File: config.mk
export PLATFORM = ihp-sg13g2
export DESIGN_NAME = serial_add_sequencer
export DESIGN_NICKNAME = d
export VERILOG_FILES = /design/src/rtl/serial_add_sequencer.sv
export SDC_FILE = /design/constraint.sdc
export NUM_CORES = 1
export LEC_CHECK = 0
export CORE_UTILIZATION = 33
export CTS_CLUSTER_DIAMETER = 100
export CTS_CLUSTER_SIZE = 5
export DETAILED_ROUTE_END_ITERATION = 8
export DONT_BUFFER_PORTS = 1
export PLACE_DENSITY_LB_ADDON = 0.3
export SLEW_MARGIN = 30
export SYNTH_ARGS = -nofsm -noshare
export SYNTH_HDL_FRONTEND = slang
export SYNTH_SLANG_ARGS = --single-unit
export TNS_END_PERCENT = 5
File: constraint.sdc
create_clock -name clk -period 5.3 [get_ports clk]
set_input_delay 0.53 -clock clk [delete_from_list [all_inputs] [get_ports clk]]
set_output_delay 0.53 -clock clk [all_outputs]
set_load 0.01 [all_outputs]
File: src/rtl/serial_add_sequencer.sv
// Bit-serial add/subtract controller: one shared full-adder cell walks the
// operands LSB first, one bit per clock, then reports result and ALU flags.
`timescale 1ps/1ps

module serial_add_sequencer #(
  parameter int WIDTH = 64
) (
  input  logic             clk,
  input  logic             reset,
  input  logic             start,
  input  logic             sub,
  input  logic [WIDTH-1:0] a,
  input  logic [WIDTH-1:0] b,
  output logic             ready,
  output logic             busy,
  output logic             done,
  output logic [WIDTH-1:0] result,
  output logic             cout,
  output logic             overflow,
  output logic             zero,
  output logic             negative
);

  localparam int CW = (WIDTH > 2) ? $clog2(WIDTH) : 1;

  localparam logic [1:0] S_IDLE = 2'd0;
  localparam logic [1:0] S_RUN  = 2'd1;
  localparam logic [1:0] S_DONE = 2'd2;

  localparam logic [CW-1:0] CNT_LAST   = CW'(WIDTH - 1);
  localparam logic [CW-1:0] CNT_PENULT = CW'(WIDTH - 2);

  logic [1:0]       state_q, state_d;
  logic [CW-1:0]    cnt_q, cnt_d;
  logic [WIDTH-1:0] opa_q, opa_d;
  logic [WIDTH-1:0] opb_q, opb_d;
  logic             carry_q, carry_d;
  logic             cmsb_q, cmsb_d;
  logic [WIDTH-1:0] result_q, result_d;
  logic             cout_q, cout_d;
  logic             ovf_q, ovf_d;
  logic             zero_q, zero_d;
  logic             neg_q, neg_d;

  logic cell_sum;
  logic cell_carry;
  logic accept;

  adder u_cell (
    .a    (opa_q[0]),
    .b    (opb_q[0]),
    .Cin  (carry_q),
    .out  (cell_sum),
    .Cout (cell_carry)
  );

  assign accept = start && (state_q != S_RUN);

  always_comb begin
    // NOTE: every next-state signal gets a default first so no path leaves it unassigned (no latches).
    state_d  = state_q;
    cnt_d    = cnt_q;
    opa_d    = opa_q;
    opb_d    = opb_q;
    carry_d  = carry_q;
    cmsb_d   = cmsb_q;
    result_d = result_q;
    cout_d   = cout_q;
    ovf_d    = ovf_q;
    zero_d   = zero_q;
    neg_d    = neg_q;

    if (state_q == S_RUN) begin
      opa_d    = opa_q >> 1;
      opb_d    = opb_q >> 1;
      result_d = {cell_sum, result_q[WIDTH-1:1]};
      carry_d  = cell_carry;
      cnt_d    = cnt_q + CW'(1);
      if (cnt_q == CNT_PENULT) begin
        cmsb_d = cell_carry;
      end
      if (cnt_q == CNT_LAST) begin
        // Flags are captured on the same edge the final sum bit lands.
        state_d = S_DONE;
        cout_d  = cell_carry;
        ovf_d   = cmsb_q ^ cell_carry;
        zero_d  = ~|result_d;
        neg_d   = cell_sum;
      end
    end else if (accept) begin
      // Subtraction is a + ~b + 1: invert B and seed the carry with 1.
      state_d  = S_RUN;
      cnt_d    = '0;
      opa_d    = a;
      opb_d    = sub ? ~b : b;
      carry_d  = sub;
      cmsb_d   = 1'b0;
      result_d = '0;
      cout_d   = 1'b0;
      ovf_d    = 1'b0;
      zero_d   = 1'b0;
      neg_d    = 1'b0;
    end else if (state_q == S_DONE) begin
      state_d = S_IDLE;
    end
  end

  always_ff @(posedge clk or posedge reset) begin
    if (reset) begin
      // NOTE: sequential state uses non-blocking assignments so all registers update together at the edge.
      state_q  <= S_IDLE;
      cnt_q    <= '0;
      opa_q    <= '0;
      opb_q    <= '0;
      carry_q  <= 1'b0;
      cmsb_q   <= 1'b0;
      result_q <= '0;
      cout_q   <= 1'b0;
      ovf_q    <= 1'b0;
      zero_q   <= 1'b0;
      neg_q    <= 1'b0;
    end else begin
      state_q  <= state_d;
      cnt_q    <= cnt_d;
      opa_q    <= opa_d;
      opb_q    <= opb_d;
      carry_q  <= carry_d;
      cmsb_q   <= cmsb_d;
      result_q <= result_d;
      cout_q   <= cout_d;
      ovf_q    <= ovf_d;
      zero_q   <= zero_d;
      neg_q    <= neg_d;
    end
  end

  assign ready    = (state_q != S_RUN);
  assign busy     = (state_q == S_RUN);
  assign done     = (state_q == S_DONE);
  assign result   = result_q;
  assign cout     = cout_q;
  assign overflow = ovf_q;
  assign zero     = zero_q;
  assign negative = neg_q;

endmodule

// Gate-level 1-bit full adder shared across all bit positions.
module adder (
  input  logic a,
  input  logic b,
  input  logic Cin,
  output logic out,
  output logic Cout
);

  logic axb;
  logic gen;
  logic prop;

  xor g_x0 (axb, a, b);
  xor g_x1 (out, axb, Cin);
  and g_a0 (gen, a, b);
  and g_a1 (prop, axb, Cin);
  or  g_o0 (Cout, gen, prop);

endmodule

==> results of run 1 <==
## stage by stage
stage | total power [mW] | cells | hold WS [ps] | util
2_1_floorplan | 4.11 | 1139 | 260 | -
3_3_place_gp | 4.30 | 1146 | 263 | 0.331
3_5_place_dp | 4.32 | 1146 | 269 | 0.331
4_1_cts | 6.36 | 1205 | 270 | 0.374
5_1_grt | 6.61 | 1205 | 287 | 0.374
6_report | 6.30 | 1205 | 272 | 0.374
## worst max path at each step
stage               start    endpoint  slack (ps)  depth (start not counted)
4_1_cts        state_q[0]        busy        2970                          7
6_report       state_q[0]        busy        3030                          7
3_5_place_dp   state_q[0]   opa_q[40]        3100                         12
2_1_floorplan       reset     carry_q        1070                          1
3_3_place_gp        reset  result[42]        3130                          7
5_1_grt        state_q[0]        busy        2810                          7
## Yosys cell counts (all sizes together)
| library cell | number |
|---|---|
| nor4 | 15 |
| inv | 4 |
| a21oi | 64 |
| nand3b | 2 |
| and3 | 1 |
| nand2b | 65 |
| nor2 | 4 |
| dfrbpq | 206 |
| nand2 | 262 |
| xor2 | 1 |
| mux2 | 1 |
| nand3 | 6 |
| xnor2 | 68 |
| o21ai | 265 |
| a21o | 4 |
| or4 | 1 |
| buf | 92 |
| a22oi | 1 |
| nor3 | 2 |
| or2 | 1 |
| nand4 | 7 |
| and2 | 2 |
| nor2b | 65 |
## state kept, by name (all words and copies together), names as in the netlist, 2 cells and up
register  cells
state_q       2
result       64
opa_q        64
cnt_q         6
opb_q        64
## power by group
part           switching (mW)  total, mW  internal (mW)
Sequential              0.397       3.43           3.04
Combinational           0.460      0.846          0.386
Clock                   0.579       2.02           1.44
## worst max-delay path, stage by stage, from the launching register on
cell and delay (ps):
sg13g2_dfrbpq_1 210, sg13g2_nand2b_1 210, sg13g2_inv_4 50, sg13g2_buf_1 150
sg13g2_buf_1 200, sg13g2_buf_1 230, sg13g2_buf_1 180, sg13g2_buf_1 200
## layout make-up
cell class | count | area (sq um) | area share
timing repair buffer | 99 | 719 | 0.0345
sequential | 206 | 10100 | 0.485
clock buffer | 58 | 2410 | 0.116
multi-input combinational | 837 | 7570 | 0.364
clock inverter | 1 | 5.44 | 0.000261
inverter | 4 | 27.2 | 0.00131
## cell families (layout without fill, tap and decap cells)
kind of cell / count (synthesis) / count (layout)
AOI/OAI and AO/OA: 334 / 334
xor gates and xnor gates: 69 / 69
buffers and inverters: 96 / 162
DFF: 206 / 206
muxes: 1 / 1
and+or+nand+nor: 433 / 433
## metal layers
metal   wire length [um]  track usage  up-vias
Metal3             17400        0.109       52
Metal2             17900        0.139     3377
Metal1                 -            -     4080
Metal5                 7            0        -
Metal4               326            0        2
==> results.toml, run 1 <==
[route]
route.detailed.drc = 0
num_vias = 7511
dr.pass1.iters = 4
viasPerCell = 6.23
initialDrtViolationCount = 276
finalWirelength_mm = 35.6
routedWlPerCell_um = 29.6
antenna_violating_nets_post_route = 0

[setup_path]
top_fanout_value_on_the_critical_path = 8
worst_setup_path_start_kind = "flop"
setup.worst_path.class = "reg2out"
critical_register_to_register_path_startpoint = "state_q[0]"
worst_ep_arrival_time_ps = 1740
r2r.worst_path.cells = 12
critical_path.endpoint_type = "output port"
r2r-end = "opa_q[40]"
required_time_worst_endpoint_ps = 4770
setup.reg_to_reg.worst_slack_ps = 3100

[synth]
number_of_cells_produced_by_synthesis = 1139
seq_area_frac_synth = 0.540
synth_top_cells_by_area = "sg13g2_dfrbpq_1, sg13g2_o21ai_1, sg13g2_nand2_1"
syn_area_sq_um = 18700
post_synth_xor_area_fraction = 0.0536
ys.warnings.count = 1
synth_compound_area_frac = 0.163
synth_area_leader_cell = "sg13g2_dfrbpq_1"
simple_gate_share_of_the_synthesized_area = 0.188
synth_comb_area_leader = "simple AND/OR/NAND/NOR gates"
share_of_synthesized_area_spent_on_multiplexers = 0.000972
synth.ff_latch_count = 206
synthesis.nets = 1271
number_of_distinct_library_cells_after_synthesis = 28
synth.top_cell.area_share = 0.540
synth_area_per_cell_sq_um = 16.4

[clocking]
ctsHtreeMaxLevel = 3
clk_transition_reported_paths_ps = 20
tritoncts_clock_tree = "built"
cts-buffers-inserted = 51
postCtsHoldBufs = 0
post_cts.resized_instances = 0
max-clock-path-buffers = 3
insertion_delay_ps = 310
post-cts-setup-buffer-count = 0
clock-sinks = 206
clockRootBuffer = "sg13g2_buf_8"

[sta]
fanout_violations = 0
slew_violations = 0
worst_slack_ps = 3030
max_clock_freq_mhz = 441
worstMarginPinSlew_ps = 350
final-setup-viol-count = 0
grt_setup_unrepaired = "no"
final_min_period_over_clock_period = 0.428
finalSetupTns_ps = 0
relSlewSlack = 0.860
post-route-min-period_ps = 2270
hold_viol_final = 0
fin_skew_ps = 7.00

[floorplan]
floorplan.die.width_um = 273
starting_density_of_the_core = 0.335
placementRows = 62
floorplan.die.height_um = 273
core_region_area_sq_um = 55700
dieArea_sq_um = 74500
count_of_pins_on_the_block_boundary = 203
tap-cell-count = 0

[min_path]
hp-start = "opa_q[9]"
timing.hold.worst.class = "reg2reg"
holdPathEnd = "opa_q[8]"
min_path_cells = 2

[layout]
total_inserted_antenna_cells = 0
layout-drive-gt1-share = 0.0498
areaGrowthSynthToFinish_pct = 11.5
layout.cells.most_common_list = "sg13g2_o21ai_1, sg13g2_nand2_1, sg13g2_dfrbpq_1, sg13g2_buf_1, sg13g2_xnor2_1"
final_design_area_no_fill_sq_um = 20800
final_net_count = 1331
fillCellCount = 3495
layout_commonest_cell = "sg13g2_o21ai_1"

[global_route]
grt_start_max_net_pins = 325
antenna_found_initial = 0
grt_util_all_layers = 0.0614
overflow = 0
global_route_wire_length_before_repair_mm = 54.2
via_count_of_the_first_global_routing_pass = 7764

[place]
hpwl_after_detailed_placement_mm = 26.0
worst_case_setup_slack_after_placement_ps = 3100
port-buffer-count = 0
gp_congestion = 0.520
postPlaceCellArea_sq_um = 18400

[power]
p_leak_nw = 2310
highest_ir_drop_seen_on_vdd_v = 0.00566
power_density_nw_per_um2 = 303

[run]
maxCapViolations = 0

[status]
status = "complete, no violations"
No activity file was read; power rests on OpenSTA's default activity.
==> inputs of run 2 (changes only) <==
Clock period 5.3 ns to 2.2 ns, I/O delays scaled along.
==> results.toml, run 2 (synthesis gave the netlist of run 1 again) <==
[clocking]
clockRootBuffer = "sg13g2_buf_8"
insertion_delay_ps = 310
post_cts.resized_instances = 0
postCtsHoldBufs = 0
tritoncts_clock_tree = "built"
ctsHtreeMaxLevel = 3
clock-sinks = 206
post-cts-setup-buffer-count = 0
clk_transition_reported_paths_ps = 20
max-clock-path-buffers = 3
cts-buffers-inserted = 51

[route]
viasPerCell = 6.16
wl_metal3_mm = 17.5
routedLengthmetal2_mm = 17.8
num_vias = 7471
initialDrtViolationCount = 293
top_signal_layer_used = "Metal5"
routed-wl-metal4_um = 310
dr.pass1.iters = 4
antenna_violating_nets_post_route = 0
routedWlPerCell_um = 29.4
finalWirelength_mm = 35.6
route.detailed.drc = 0

[setup_path]
slowest_stage_cell_cp = "sg13g2_dfrbpq_1"
worst_setup_path_start_kind = "flop"
worst_ep_arrival_time_ps = 1550
top_fanout_value_on_the_critical_path = 8
max_stage_delay_ps = 200
critical-path-top-cell-by-count = "sg13g2_buf_1"
critical_path.endpoint_type = "flop"
setup.worst_path.class = "reg2reg"
required_time_worst_endpoint_ps = 2380
worstPathCellList = "nand2b_1 > inv_4 > buf_2 > buf_2 > buf_1 > buf_1 > buf_1 > nand2_1 > o21ai_1"

[sta]
final_min_period_over_clock_period = 0.624
fin_skew_ps = 9.13
grt_setup_unrepaired = "no"
relSlewSlack = 0.879
max_clock_freq_mhz = 729
final-setup-viol-count = 0
post-route-min-period_ps = 1370
fanout_violations = 0
worst_hold_slack_ps = 41.3
hold_viol_final = 0
worstMarginPinSlew_ps = 304
slew_violations = 0
finalSetupTns_ps = 0

[floorplan]
placementRows = 62
dieArea_sq_um = 74500
count_of_pins_on_the_block_boundary = 203
starting_density_of_the_core = 0.335
core_region_area_sq_um = 55700
tap-cell-count = 0
floorplan.die.width_um = 273
floorplan.die.height_um = 273

[power]
highest_ir_drop_seen_on_vdd_v = 0.0182
power_density_nw_per_um2 = 726
p_leak_nw = 2310

[layout]
layout_commonest_cell = "sg13g2_o21ai_1"
final_net_count = 1339
fillCellCount = 3475
layout-drive-gt1-share = 0.0552
total_inserted_antenna_cells = 0
areaGrowthSynthToFinish_pct = 11.9
layout.cells.most_common_list = "sg13g2_o21ai_1, sg13g2_nand2_1, sg13g2_dfrbpq_1, sg13g2_buf_1, sg13g2_xnor2_1"

[min_path]
timing.hold.worst.class = "in2reg"

[global_route]
via_count_of_the_first_global_routing_pass = 7700
grt_start_max_net_pins = 325
antenna_found_initial = 0
grt_util_all_layers = 0.0611
overflow = 0
global_route_wire_length_before_repair_mm = 53.5

[run]
maxCapViolations = 0

[status]
status = "complete, no violations"

[place]
hpwl_after_detailed_placement_mm = 25.9
port-buffer-count = 0
gp_congestion = 0.517
run 2: where the power goes:
group | internal, mW | switching, mW
Combinational | 0.944 | 1.11
Clock | 3.48 | 1.37
Sequential | 7.32 | 0.954
run 2: path summary, 6_finish.rpt:
path | start | end | slack [ps] | depth (start not counted)
min reg2reg | opa_q[44] | opa_q[43] | 270 | 2
max | state_q[0] | opb_q[49] | 830 | 9
max reg2reg | state_q[0] | opb_q[49] | 830 | 9
min in group asynchronous | reset | result[3] | 330 | 2
max in group asynchronous | reset | opb_q[26] | 1310 | 4
min | a[63] | opa_q[63] | 40 | 2
run 2: area by class of cell:
type                    count  area (sq um)  area share
clock buffers              58          2410       0.115
inverters                   4          29.0     0.00139
repair buffers            107           793      0.0379
clock inverters             1          5.44    0.000260
multi-input cells         837          7570       0.362
flip-flops and latches    206         10100       0.483
run 2: critical path: cells and delay by family (launching register included):
family,cells,cell delay [ps]
AOI/OAI and AO/OA,1,40
buffers and inverters,6,800
DFF,1,200
and+or+nand+nor,2,210
run 2: routing by layer:
layer	vias to the layer above	track usage
Metal2	3288	0.137
Metal1	4106	-
Metal4	4	0
Metal3	73	0.110
Metal5	-	0
run 2: metrics by stage:
step           setup WS, ps  total power, mW  cell area [sq um]  instances  utilization
2_1_floorplan         0.631             9.87              18700       1139            -
3_3_place_gp            875             10.4              18500       1154        0.332
3_5_place_dp            805             10.4              18500       1154        0.332
4_1_cts                 821             15.3              20900       1213        0.375
5_1_grt                 671             15.9              20900       1213        0.375
6_report                827             15.2              20900       1213        0.375
==> inputs of run 3 (changes only) <==
Settings changed: ABC_AREA set to 1.
Clock period 2.2 ns to 1.1 ns, I/O delays scaled along.
==> results.toml, run 3 <==
[synth]
synth_area_per_cell_sq_um = 16.0
number_of_cells_produced_by_synthesis = 1135
synth.ff_latch_count = 206
top_post_synthesis_cells_by_count = "sg13g2_nand2_1, sg13g2_dfrbpq_1, sg13g2_nand3_1"
number_of_distinct_library_cells_after_synthesis = 22
seq_area_frac_synth = 0.557
synth_area_leader_cell = "sg13g2_dfrbpq_1"
syn_area_sq_um = 18100
ys.flop_type = "sg13g2_dfrbpq_1"
yosysMostFrequentCell = "sg13g2_nand2_1"
synth_top_cells_by_area = "sg13g2_dfrbpq_1, sg13g2_nand2_1, sg13g2_nand3_1"
synthesis.nets = 1267
ys.warnings.count = 1
synth.top_cell.area_share = 0.557

[layout]
fillCellCount = 3219
finish.cell_count_without_fillers = 1441
layout-drive-gt1-share = 0.0972
layout.cells.most_common_list = "sg13g2_nand2_1, sg13g2_dfrbpq_1, sg13g2_dlygate4sd3_1, sg13g2_nand3_1, sg13g2_buf_1"
areaGrowthSynthToFinish_pct = 30.5
final_net_count = 1567
total_inserted_antenna_cells = 0
layout_commonest_cell = "sg13g2_nand2_1"

[clocking]
cts-buffers-inserted = 51
insertion_delay_ps = 310
max-clock-path-buffers = 3
ctsHtreeMaxLevel = 3
clk_transition_reported_paths_ps = 20
clockRootBuffer = "sg13g2_buf_8"
clock-sinks = 206
tritoncts_clock_tree = "built"

[setup_path]
critical_path.endpoint_type = "flop"
required_time_worst_endpoint_ps = 1290
critical_path.top_delay_family = "simple AND/OR/NAND/NOR gates"
worstPathCellList = "inv_2 > nand2_2 > inv_4 > buf_8 > buf_1 > nand3b_1 > buf_1 > nor2_1 > nand3_1 > nand2_1"
critPathBufInv = 5
slowest_stage_cell_cp = "sg13g2_dfrbpq_2"
top_fanout_value_on_the_critical_path = 5
setup.worst_path.class = "reg2reg"
critical-path-top-cell-by-count = "sg13g2_buf_1"
worst_setup_path_start_kind = "flop"
max_stage_delay_ps = 180
worst_ep_arrival_time_ps = 1250

[sta]
worst_hold_slack_ps = -3.55
worst_slack_ps = 38.7
fin_skew_ps = 8.01
grt_setup_unrepaired = "yes"
worstMarginPinSlew_ps = 246
hold_viol_final = 1
final_min_period_over_clock_period = 0.965
fanout_violations = 0
slew_violations = 0
post-route-min-period_ps = 1060
relSlewSlack = 0.902
max_clock_freq_mhz = 942
final-setup-viol-count = 0

[route]
initialDrtViolationCount = 299
finalWirelength_mm = 39.6
dr.pass1.iters = 4
route.detailed.drc = 0
num_vias = 8090
routed-wl-metal4_um = 184
routedLengthmetal2_mm = 20.7
antenna_violating_nets_post_route = 0
viasPerCell = 5.61
routedWlPerCell_um = 27.5
wl_metal3_mm = 18.7

[floorplan]
dieArea_sq_um = 72600
starting_density_of_the_core = 0.336
tap-cell-count = 0
count_of_pins_on_the_block_boundary = 203
core_region_area_sq_um = 53900
floorplan.die.height_um = 269
floorplan.die.width_um = 269
placementRows = 61

[global_route]
antenna_found_initial = 0
global_route_wire_length_before_repair_mm = 60.8
grt_start_max_net_pins = 61
via_count_of_the_first_global_routing_pass = 8674
grt_util_all_layers = 0.0711
overflow = 0

[power]
p_leak_nw = 2070
highest_ir_drop_seen_on_vdd_v = 0.0308
power_density_nw_per_um2 = 1430

[run]
maxCapViolations = 0

[place]
worst_case_setup_slack_after_placement_ps = 35.8
post-place-cells = 1242
gp_congestion = 0.535
hpwl_after_detailed_placement_mm = 28.9
port-buffer-count = 0

[status]
status = "complete, but fails checks"
failing_checks = "hold timing"

[min_path]
timing.hold.worst.class = "in2reg"
-- run 3: changes by cell type in the layout (fill, tap and decap cells not counted), sizes merged, moves of 7 or more --
| cell | before | now |
|---|---|---|
| a21oi | 64 | 6 |
| buf | 165 | 237 |
| dlygate4sd3 | 0 | 134 |
| inv | 5 | 48 |
| nand2 | 262 | 483 |
| nand2b | 65 | 2 |
| nand3 | 6 | 130 |
| nand4 | 7 | 0 |
| nor2 | 4 | 50 |
| nor2b | 65 | 1 |
| nor4 | 15 | 0 |
| o21ai | 265 | 73 |
| xnor2 | 68 | 4 |
| xor2 | 1 | 63 |
-- run 3: area by class of cell --
class | count | area, sq um | share of cell area
clock inverters | 1 | 5.44 | 0.000230
clock buffers | 58 | 2410 | 0.102
inverters | 47 | 288 | 0.0122
repair buffers | 313 | 4030 | 0.170
flip-flops and latches | 206 | 10100 | 0.426
multi-input cells | 816 | 6840 | 0.289
-- run 3: worst paths after layout --
check                      cells after the start   endpoint       start  slack [ps]
min reg2reg                                    2  opa_q[63]   opa_q[63]         300
max in group asynchronous                      3  opb_q[16]       reset         630
min                                            3  opb_q[56]         sub          -4
max                                           10       zero  state_q[1]          40
min in group asynchronous                      2  opb_q[59]       reset          30
max reg2reg                                   10       zero  state_q[1]          40
-- run 3: power by group --
| group | total, mW | internal (mW) | switching (mW) |
|---|---|---|---|
| Clock | 9.72 | 6.95 | 2.76 |
| Sequential | 16.0 | 14.7 | 1.35 |
| Combinational | 7.99 | 3.58 | 4.41 |
-- run 3: routing by layer --
metal,GRT usage,vias to the layer above,share of wire
Metal1,-,4361,-
Metal2,0.167,3688,0.52
Metal3,0.121,41,0.47
Metal4,0,0,0.0046
Metal5,0,-,0
-- run 3: worst reg2reg max path, delay by kind of cell (launching register included) --
kind                   cells  stage delay, ps
flip-flops                 1             180
AND/OR/NAND/NOR            5             410
buffers and inverters      5             350
-- run 3: logic make-up (layout without fill, tap and decap cells) --
kind of cell	Yosys count	in the layout	share of synthesized area
xor gates and xnor gates	67	67	0.0536
DFF	206	206	0.557
and+or+nand+nor	669	669	0.283
buffers and inverters	113	419	0.0668
AOI/OAI and AO/OA	80	80	0.0401
-- run 3: what timing repair did --
| action | in CTS | in global routing |
|---|---|---|
| resized for setup | 8 | 23 |
| pin swaps | 0 | 0 |
| setup buffers | 2 | 4 |
| endpoints found under the hold margin | 129 | 0 |
| endpoints found under the setup margin | 2 | 109 |
| hold buffers | 134 | 0 |
-- run 3: metrics by stage --
stage	power (mW)	setup TNS [ps]	hold WS, ps	cell area [sq um]	util
CTS	33.7	-6.45	3.29	23500	0.436
detailed placement	23.4	0	221	18800	0.349
floorplan	21.0	0	209	18100	-
global placement	23.3	0	216	18800	0.349
finish	33.7	0	-3.55	23700	0.439
global route	35.5	-354	14.8	23700	0.439
